$ cat src/rtl/ipm_pkg.sv
// Shared definitions for the IPM decoder: FSM state encoding and the GF(2^8)
// reduction polynomial used by the share multiplier.
package ipm_pkg;

  typedef enum logic [1:0] {
    IDLE  = 2'd0,
    ACCUM = 2'd1,
    DONE  = 2'd2
  } ipm_state_t;

  localparam logic [8:0] GF_POLY = 9'h11B;

endpackage

$ cat src/rtl/ipm_decode_serial_gmul8.sv
// Combinational GF(2^8) multiplier over GF_POLY, shift-and-add form.
import ipm_pkg::*;

module gmul8 (
  input  logic [7:0] a,
  input  logic [7:0] b,
  output logic [7:0] p
);

  logic [7:0] acc;
  logic [7:0] term;

  // term walks through a*x^i, reduced each step so it never exceeds 8 bits
  always_comb begin
    acc  = 8'h00;
    term = a;
    for (int i = 0; i < 8; i++) begin
      if (b[i]) acc = acc ^ term;
      term = {term[6:0], 1'b0} ^ (term[7] ? GF_POLY[7:0] : 8'h00);
    end
    p = acc;
  end

endmodule

$ cat src/rtl/ipm_decode_serial.sv
// Serial IPM decoder: x = XOR_i gmul8(L_i, c_i), one share per cycle through a
// single shared multiplier, with a valid/ready handshake on both sides.
import ipm_pkg::*;

module ipm_decode_serial #(
  parameter int V = 3
) (
  input  logic           clk,
  input  logic           rst_n,
  input  logic           in_valid,
  output logic           in_ready,
  input  logic [V*8-1:0] L,
  input  logic [V*8-1:0] c,
  output logic           out_valid,
  input  logic           out_ready,
  output logic [7:0]     x
);

  localparam int CNT_W = $clog2(V);
  localparam logic [CNT_W-1:0] LAST = CNT_W'(V - 1);

  ipm_state_t       state;
  logic [V*8-1:0]   l_reg;
  logic [V*8-1:0]   c_reg;
  logic [7:0]       acc;
  logic [CNT_W-1:0] cnt;
  logic [7:0]       l_sel;
  logic [7:0]       c_sel;
  logic [7:0]       prod;
  logic [7:0]       acc_next;

  assign l_sel    = l_reg[int'(cnt)*8 +: 8];
  assign c_sel    = c_reg[int'(cnt)*8 +: 8];
  assign acc_next = acc ^ prod;

  gmul8 u_gmul8 (
    .a (l_sel),
    .b (c_sel),
    .p (prod)
  );

  // x is loaded only when the last share lands, so partial sums never reach it
  always_ff @(posedge clk) begin
    if (!rst_n) begin
      state     <= IDLE;
      l_reg     <= '0;
      c_reg     <= '0;
      acc       <= 8'h00;
      cnt       <= '0;
      in_ready  <= 1'b1;
      out_valid <= 1'b0;
      x         <= 8'h00;
    end else begin
      case (state)
        IDLE: begin
          if (in_valid && in_ready) begin
            l_reg    <= L;
            c_reg    <= c;
            acc      <= 8'h00;
            cnt      <= '0;
            in_ready <= 1'b0;
            state    <= ACCUM;
          end
        end
        ACCUM: begin
          acc <= acc_next;
          if (cnt == LAST) begin
            x         <= acc_next;
            out_valid <= 1'b1;
            state     <= DONE;
          end else begin
            cnt <= cnt + 1'b1;
          end
        end
        DONE: begin
          if (out_ready) begin
            out_valid <= 1'b0;
            x         <= 8'h00;
            in_ready  <= 1'b1;
            state     <= IDLE;
          end
        end
        default: begin
          state     <= IDLE;
          in_ready  <= 1'b1;
          out_valid <= 1'b0;
          x         <= 8'h00;
        end
      endcase
    end
  end

endmodule

$ cat config.mk
export PLATFORM = asap7
export DESIGN_NAME = ipm_decode_serial
export DESIGN_NICKNAME = d
export VERILOG_FILES = /design/src/rtl/ipm_pkg.sv /design/src/rtl/ipm_decode_serial_gmul8.sv /design/src/rtl/ipm_decode_serial.sv
export SDC_FILE = /design/constraint.sdc
export NUM_CORES = 1
export LEC_CHECK = 0
export BUFFER_PORTS_ARGS = -buffer_cell BUFx2_ASAP7_75t_R
export CAP_MARGIN = 20
export CORE_AREA = 1 1 14.1 14.3
export CORNER = TC
export CTS_CLUSTER_SIZE = 8
export DETAILED_ROUTE_END_ITERATION = 10
export DIE_AREA = 0 0 15.1 15.3
export PLACE_DENSITY = 0.76
export SYNTH_ARGS = -nofsm -noshare
export SYNTH_HDL_FRONTEND = slang
export SYNTH_SLANG_ARGS = --single-unit
$ cat constraint.sdc
# times in ps, capacitances in fF
create_clock -name clk -period 470 [get_ports clk]
set_clock_uncertainty 20 [all_clocks]
set_input_delay 141 -clock clk [delete_from_list [all_inputs] [get_ports clk]]
set_output_delay 141 -clock clk [all_outputs]
set_load 1 [all_outputs]
==> results.toml, run 1 <==
[status]
outcome = "complete, no violations"

[die]
io-pin-count = 62
die_w_um = 15.1
rows = 48
initial_core_util_pct = 44.5
die_h_um = 15.3
core_um2 = 169
die-area_um2 = 231

[synthesis]
yosysSeqAreaShare_pct = 27.1
yosysWarnings = 1
synth_largest_area_cell = "DFFHQNx1"
syn_inst = 572
async_flop_share_pct = 0
yosysTopAreaCellShare_pct = 27.1
syn_avg_cell_area_um2 = 0.132
synth_area_leaders = "DFFHQNx1 (27%), OA211x2 (11%), XNOR2x2 (8.1%), NAND2x1 (6.9%), AND2x2 (6.0%)"
synth_flop_cell = "DFFHQNx1"
syn_nets = 624
ys_types = 38
netlist_area_um2 = 75.3
synth_commonest_cells = "DFFHQNx1 (70), OA211x2 (70), NAND2x1 (59), AND2x2 (52), XNOR2x2 (38)"
synth-seq-cells = 70

[timing]
hold_viol = 0
worst_pin_slew_ps = 170
slew_viol_final = 0
setup_viol = 0
tns_ps = 0
fin_crit_sh_pct = 97.2
fmax_mhz = 2190
fin_crit_ps = 457
relSlewSlack_pct = 46.7

[pwr]
p_clk_share_pct = 22.0
p_comb_share_pct = 49.2
pwr_density_cell_nw_per_um2 = 8920
ir_drop_mv = 1.95
power.internal_uw = 497
sequentialPowerShare_pct = 28.8
switching_share_pct = 33.7
p_leak_uw = 0.0754
p_switching_uw = 253

[routing]
route.detailed.drc = 0
dr.pass1.iters = 4
wl_m3_um = 717
drtAntennaViolNets = 0
finalWirelength_mm = 1.46
routedWlPerCell_um = 2.01
via_count = 5220
viasPerCell = 7.19
wl_m4_um = 136
first_iter_violations = 130
wl_m2_um = 564

[hold_path]
holdCritStartpoint = "x[3]"
min_path_type = "flop to flop"

[final_layout]
final_cells = 726
fin_util_pct = 49.7
nFillCells = 840
nNetsFinal = 677
n_antenna_cell = 0
drive_above_1_share_pct = 52.4
syn_to_final_growth_pct = 11.7

[cts]
numCtsBuffers = 9
ctsHtreeMaxLevel = 3
cts_resized = 0
cts_tree = "built"
cts_root_buf = "BUFx4"
cts_buffer_depth = 2
clk_pin_slew_ps = 26
clkLatencyLatePin_ps = 65
clock_sinks = 70

[setup_path]
setup.worst_path.start_class = "flop"
cp_max_fo = 26
cp_data_arrival_time_ps = 489
r2r-start = "cnt[0]"
crit_required_ps = 502
cp-end-kind = "flop"
worstSetupPathType = "flop to flop"
critPathLaunch = "cnt[0]"

[grt]
grt_pass1_wl_mm = 2.36
grt_pass1_vias = 4863
grtUsageTotal_pct = 7.91
grt_max_degree = 84
overflow = 0

[placement]
portBuffers = 61
dp_cells = 708
dpl.hpwl_mm = 1.16
gp_congestion = 0.590

[run]
drv_cap = 0
==> routing by layer <==
layer | vias up | track usage, % | part of all wire, %
M1 | 2067 | - | -
M5 | 0 | 1.91 | 2.5
M4 | 38 | 3.08 | 9.3
M2 | 2835 | 17.8 | 39
M3 | 280 | 15.7 | 49
M7 | - | 0 | 0
M6 | 0 | 0 | 0
==> power by group through the flow <==
stage | clock, uW | sequential, uW | combinational, uW
after global placement | 0 | 223 | 362
after detailed placement | 0 | 223 | 366
final | 165 | 216 | 369
after CTS | 166 | 216 | 367
after floorplan | 0 | 221 | 332
after global routing | 172 | 217 | 385
==> placed cells by master (no fill, tap or decap), types with 7 or more instances in the layout <==
cell type / instances
AND2x2: 52
AND3x1: 21
AO211x2: 18
AO21x1: 31
AO22x1: 7
AOI211x1: 9
BUFx2: 61
BUFx3: 9
BUFx4: 9
DFFHQNx1: 70
INVx1: 37
NAND2x1: 59
NOR2x1: 9
OA211x2: 70
OA21x2: 24
OR2x2: 18
OR3x1: 12
XNOR2x1: 22
XNOR2x2: 38
XOR2x2: 9
==> worst max-delay path, cell delays in order, from the launching register on <==
cell	delay (ps)
DFFHQNx1	61
BUFx6f	30
INVx8	19
OR3x2	45
OA211x2	50
OR3x2	46
NAND2x2	25
XNOR2x2	41
NAND2x1	15
XNOR2x1	31
XNOR2x1	25
AO32x2	30
==> worst paths after layout <==
| kind | end | slack [ps] | depth (start not counted) |
|---|---|---|---|
| worst min-delay path | x[3] | 48 | 2 |
| worst max-delay path | acc[4] | 13 | 11 |
| worst max register to register | acc[4] | 13 | 11 |
| worst min register to register | x[3] | 48 | 2 |
==> layout make-up <==
type | instances | area, um2 | area share (%)
multi-input cells | 431 | 50.3 | 59.8
flip-flops and latches | 70 | 20.4 | 24.3
repair buffers | 75 | 5.96 | 7.09
well taps | 96 | 2.80 | 3.33
clock buffers | 12 | 2.00 | 2.37
inverters | 38 | 1.76 | 2.10
clock inverters | 4 | 0.860 | 1.02
==> logic make-up after synthesis <==
group / Yosys count / share of synthesized area [%]
AO/OA/AOI/OAI: 178 / 29.7
XOR/XNOR: 70 / 15.4
buffers and inverters: 71 / 6.06
flip-flops: 70 / 27.1
AND/OR/NAND/NOR: 183 / 21.8
==> stage by stage <==
stage / power (uW) / hold WS, ps / area, um2 / setup slack (ps)
finish: 750 / 47.8 / 84.1 / 13.2
global route: 775 / 52.9 / 84.1 / -0.377
CTS: 749 / 48.0 / 84.0 / 12.9
detailed placement: 589 / 47.9 / 81.1 / 14.2
global placement: 585 / 47.3 / 81.1 / 20.9
floorplan: 553 / 49.2 / 75.3 / 36.6
==> timing repair <==
item                       4_1_cts  5_1_grt
hold endpoints to repair         0        0
setup buffers                    0        2
setup endpoints to repair        0        2
hold buffers                     0        0
Power figures use the tool's default switching activity.
==> inputs of run 2 (changes only) <==
ABC_AREA = 1   (was unset)
CORE_AREA = 1 1 14.8 15   (was 1 1 14.1 14.3)
DIE_AREA = 0 0 15.8 16   (was 0 0 15.1 15.3)
GPL_ROUTABILITY_DRIVEN = 0   (was unset)
clock period = 480 ps   (was 470 ps; I/O delays follow)
==> results.toml, run 2 <==
[status]
outcome = "complete, no violations"

[setup_path]
crit_family = "XOR/XNOR gates"
cp_data_arrival_time_ps = 499
setup.worst_path.start_class = "flop"
path_common_cell = "XOR2x2"
worstSetupPathType = "flop to flop"
crit_slowest_cell = "DFFHQNx2"
crit_required_ps = 510
critPathMaxStageDelay_ps = 86
path_cells = "BUFx6f -> NAND3x1 -> OAI21x1 -> XOR2x2 -> BUFx3 -> NAND2x1 -> XOR2x2 -> XOR2x2 -> XOR2x2 -> AND2x2 -> OR3x1 -> AOI21x1"
cp-end-kind = "flop"
critPathBufInv = 2
cp_max_fo = 7

[timing]
worst_pin_slew_ps = 168
tns_ps = 0
fmax_mhz = 2130
setup_viol = 0
slew_viol_final = 0
relSlewSlack_pct = 47.4
fin_crit_ps = 469
fin_crit_sh_pct = 97.7
hold_viol = 0

[final_layout]
nFillCells = 998
drive_above_1_share_pct = 36.6
nNetsFinal = 824
final_cells = 879
fin_util_pct = 49.5
syn_to_final_growth_pct = 11.5
layout_common_cells = "NAND2x1 (112), INVx1 (81), DFFHQNx1 (69)"
layout_commonest_cell = "NAND2x1"
n_antenna_cell = 0

[routing]
routedWlPerCell_um = 1.76
route.detailed.drc = 0
first_iter_violations = 98
via_count = 5748
drtAntennaViolNets = 0
viasPerCell = 6.54
finalWirelength_mm = 1.54
dr.pass1.iters = 4

[synthesis]
synth_simple_gate_area_share_pct = 26.7
synth_flop_cell = "DFFHQNx1"
synth_largest_area_cell = "DFFHQNx1"
synth_fa_ha_area_share_pct = 0
synth_area_leaders = "DFFHQNx1 (24%), NAND2x1 (12%), AOI21x1 (9.0%), OAI21x1 (8.0%), XOR2x2 (7.2%)"
syn_nets = 745
async_flop_share_pct = 0
netlist_area_um2 = 84.2
synth_commonest_cells = "NAND2x1 (112), INVx1 (82), DFFHQNx1 (70), AOI21x1 (65), OAI21x1 (58)"
synth_comb_area_leader = "compound AO/OA/AOI/OAI gates"
synth-compound-area-share_pct = 29.4
synth-xor-area-share_pct = 10.8
ys_types = 34
yosysMostFrequentCell = "NAND2x1"
yosysWarnings = 1
yosysTopAreaCellShare_pct = 24.2
syn_avg_cell_area_um2 = 0.122
yosysSeqAreaShare_pct = 24.2
syn_inst = 693
synth-seq-cells = 70

[grt]
grt-busiest-layer = "M2"
grt_pass1_vias = 5425
overflow = 0
use_m4_pct = 2.53
grt_max_degree = 53
grtUsageTotal_pct = 7.68
grt_use_m2_pct = 17.4
grt_pass1_wl_mm = 2.55
use_m3_pct = 15.7

[cts]
ctsHtreeMaxLevel = 3
clkLatencyLatePin_ps = 65
numCtsBuffers = 9
clock_sinks = 70
clk_pin_slew_ps = 24
cts_root_buf = "BUFx4"
cts_buffer_depth = 2
cts_tree = "built"

[die]
io-pin-count = 62
rows = 51
initial_core_util_pct = 44.4
die_w_um = 15.8
die-area_um2 = 253
core_um2 = 190
die_h_um = 16

[pwr]
ir_drop_mv = 2.15
p_leak_uw = 0.0802
pwr_density_cell_nw_per_um2 = 10400

[placement]
dp_cells = 849
portBuffers = 61
dpl.hpwl_mm = 1.24

[run]
drv_cap = 0

[hold_path]
min_path_type = "flop to flop"
[run 2: cell types whose count changed in the layout (fill, tap and decap cells not counted), sizes merged, moves of 45 or more]
| cell | before | now |
|---|---|---|
| AOI21 | 3 | 65 |
| INV | 40 | 93 |
| NAND2 | 60 | 121 |
| NOR2 | 9 | 54 |
| OAI21 | 5 | 58 |
| XNOR2 | 60 | 14 |
[run 2: worst paths after layout]
path | from | end | slack (ps) | cells after the start
worst min-delay path | x[2] | x[2] | 46 | 2
worst max-delay path | cnt[0] | acc[2] | 11 | 12
worst max register to register | cnt[0] | acc[2] | 11 | 12
worst min register to register | x[2] | x[2] | 46 | 2
[run 2: power by group]
part | internal, uW | total, uW | leakage, uW | switching (uW)
clock network | 58.5 | 123 | 0.00218 | 64.2
registers | 208 | 225 | 0.0158 | 16.6
logic | 266 | 631 | 0.0622 | 365
total | 533 | 979 | 0.0802 | 446
[run 2: cells by family after synthesis]
| logic type | after synthesis |
|---|---|
| xor gates and xnor gates | 56 |
| DFF | 70 |
| and+or+nand+nor | 228 |
| buffers and inverters | 120 |
| AOI/OAI and AO/OA | 219 |
[run 2: final cells by class]
cell class / count / area (um2) / share of cell area [%]
sequential: 70 / 20.4 / 21.8
inverter: 88 / 4.07 / 4.33
multi-input combinational: 503 / 56.3 / 59.9
tap: 102 / 2.97 / 3.17
clock inverter: 4 / 0.321 / 0.342
timing repair inverter: 1 / 0.0875 / 0.0932
timing repair buffer: 99 / 8.33 / 8.87
clock buffer: 12 / 1.44 / 1.54
[run 2: what timing repair did]
action                                 CTS  global route
pin swaps                                0             3
endpoints found under the hold margin    0             0
resized for setup                        1             2
hold buffers                             0             0
cloned                                   0             1
setup endpoints to repair                1            12
setup buffers                            0            13
[run 2: metrics by stage]
step	total power (uW)	setup slack, ps	area, um2	hold WS, ps
2_1_floorplan	788	37.9	84.2	44.5
3_3_place_gp	844	8.12	90.6	46.6
3_5_place_dp	849	3.67	90.6	46.6
4_1_cts	967	10.4	92.4	46.8
5_1_grt	1020	-2.95	93.9	50.1
6_report	979	11.0	93.9	46.2
[run 2: tightest hold or removal path: stages, from the launching register on]
cell	delay, ps
DFFHQNx1	53
AO21x1	21
AOI21x1	8
[run 2: per-layer routing]
metal	share of wire (%)	vias up	routed length, um
M7	0	-	0
M6	0	0	0
M5	1.7	0	27
M4	6.6	32	102
M3	52	206	802
M2	40	3115	612
M1	-	2395	-
==> inputs of run 3 (changes only) <==
ABC_AREA = unset   (was 1)
CORE_AREA = 1 1 14.1 14.3   (was 1 1 14.8 15)
DIE_AREA = 0 0 15.1 15.3   (was 0 0 15.8 16)
==> results.toml, run 3 (synthesis results as in run 1) <==
[timing]
fin_crit_ps = 466
fmax_mhz = 2150
timing.final.ws_setup_ps = 14.3
fin_crit_sh_pct = 97.0
slew_viol_final = 0
worst_pin_slew_ps = 180
tns_ps = 0
rsz0062_at_grt = "no"
hold_viol = 0
relSlewSlack_pct = 43.7
setup_viol = 0

[routing]
drtAntennaViolNets = 0
routedWlPerCell_um = 2.01
wl_m4_um = 137
route.detailed.drc = 0
finalWirelength_mm = 1.45
wl_m3_um = 682
viasPerCell = 7.21
first_iter_violations = 128
wl_m2_um = 589
via_count = 5199
dr.pass1.iters = 4

[placement]
portBuffers = 61
dpl.hpwl_mm = 1.14
post-place-ws_ps = 13.9

[pwr]
p_leak_uw = 0.0755
pwr_density_cell_nw_per_um2 = 9070
ir_drop_mv = 2.33

[grt]
overflow = 0
grt_pass1_wl_mm = 2.34
grtUsageTotal_pct = 7.85
grt_max_degree = 84
grt_pass1_vias = 4860

[final_layout]
drive_above_1_share_pct = 52.2
n_antenna_cell = 0
syn_to_final_growth_pct = 11.5
nNetsFinal = 672
layout_common_cells = "OA211x2 (70), DFFHQNx1 (70), BUFx2 (61)"
nFillCells = 836

[setup_path]
setup.worst_path.start_class = "flop"
rrSetupSlack_ps = 14
crit_required_ps = 513
r2r_end = "acc[4]"
cp_data_arrival_time_ps = 498
worstSetupPathType = "flop to flop"
r2r_cells = 11
cp-end-kind = "flop"
cp_max_fo = 35
r2r-start = "cnt[0]"

[die]
die_w_um = 15.1
core_um2 = 169
initial_core_util_pct = 44.5
io-pin-count = 62
rows = 48
die_h_um = 15.3
die-area_um2 = 231

[hold_path]
worstHoldPathCells = 2
holdCritStartpoint = "x[3]"
hold_end = "x[3]"
min_path_type = "flop to flop"

[cts]
clkLatencyLatePin_ps = 67
cts_root_buf = "BUFx4"
clk_pin_slew_ps = 25
ctsHtreeMaxLevel = 3
numCtsBuffers = 9
clock_sinks = 70
cts_buffer_depth = 2
cts_setup_buffers = 0
cts_tree = "built"

[run]
drv_cap = 0

[status]
outcome = "complete, no violations"
run 3: changes by cell type in the layout (fill, tap and decap cells not counted), moves of 39 or more:
cell	change
OAI21x1	-53
INVx1	-44
NOR2x1	-43
OA211x2	+39
AOI21x1	-62
NAND2x1	-53
run 3: timing repair:
item,4_1_cts,5_1_grt
hold buffers,0,0
endpoints found under the setup margin,0,2
resized for setup,0,1
run 3: where the power goes:
group | internal (uW) | leakage (uW) | switching, uW
clock | 122 | 0.00429 | 68.8
combinational | 196 | 0.0555 | 163
sequential | 199 | 0.0157 | 12.7
run 3: layer usage:
| layer | global-route usage, % | vias to the layer above | share of wire, % |
|---|---|---|---|
| M6 | 0 | 0 | 0 |
| M4 | 2.82 | 44 | 9.4 |
| M3 | 15.0 | 297 | 47 |
| M1 | - | 2059 | - |
| M7 | 0 | - | 0 |
| M2 | 18.2 | 2797 | 41 |
| M5 | 2.27 | 2 | 2.8 |
run 3: worst max-delay path by stage:
stage / start / end / cells after the start
2_1_floorplan: cnt[0] / acc[4] / 12
3_3_place_gp: cnt[0] / acc[4] / 11
3_5_place_dp: cnt[0] / acc[4] / 11
4_1_cts: cnt[0] / acc[4] / 11
5_1_grt: cnt[0] / acc[4] / 11
6_report: cnt[0] / acc[4] / 11
run 3: worst max-delay path, stage by stage, from the launching register on:
cell and delay [ps]:
DFFHQNx1 61, BUFx6f 29, INVx8 22, OR3x2 48, OA211x2 51, OR3x2 46, NAND2x2 26, XNOR2x2 42
NAND2x1 14, XNOR2x1 31, XNOR2x1 25, AO32x2 31
run 3: area by class of cell:
type                       count  area, um2  share of cell area [%]
clock buffer                  14       2.78                    3.32
tap                           96       2.80                    3.33
timing repair buffer          70       5.47                    6.51
sequential                    70       20.4                    24.3
inverter                      38       1.76                    2.10
clock inverter                 2      0.394                   0.469
multi-input combinational    431       50.3                    60.0
run 3: metrics by stage:
stage	utilization [%]	cells	total power, uW	instance area (um2)	hold slack [ps]
floorplan	-	572	541	75.3	49.2
global placement	47.7	705	572	80.8	47.2
detailed placement	47.7	705	576	80.8	47.9
CTS	49.6	721	762	84.0	47.2
global route	49.6	721	785	84.0	51.8
finish	49.6	721	761	84.0	47.0
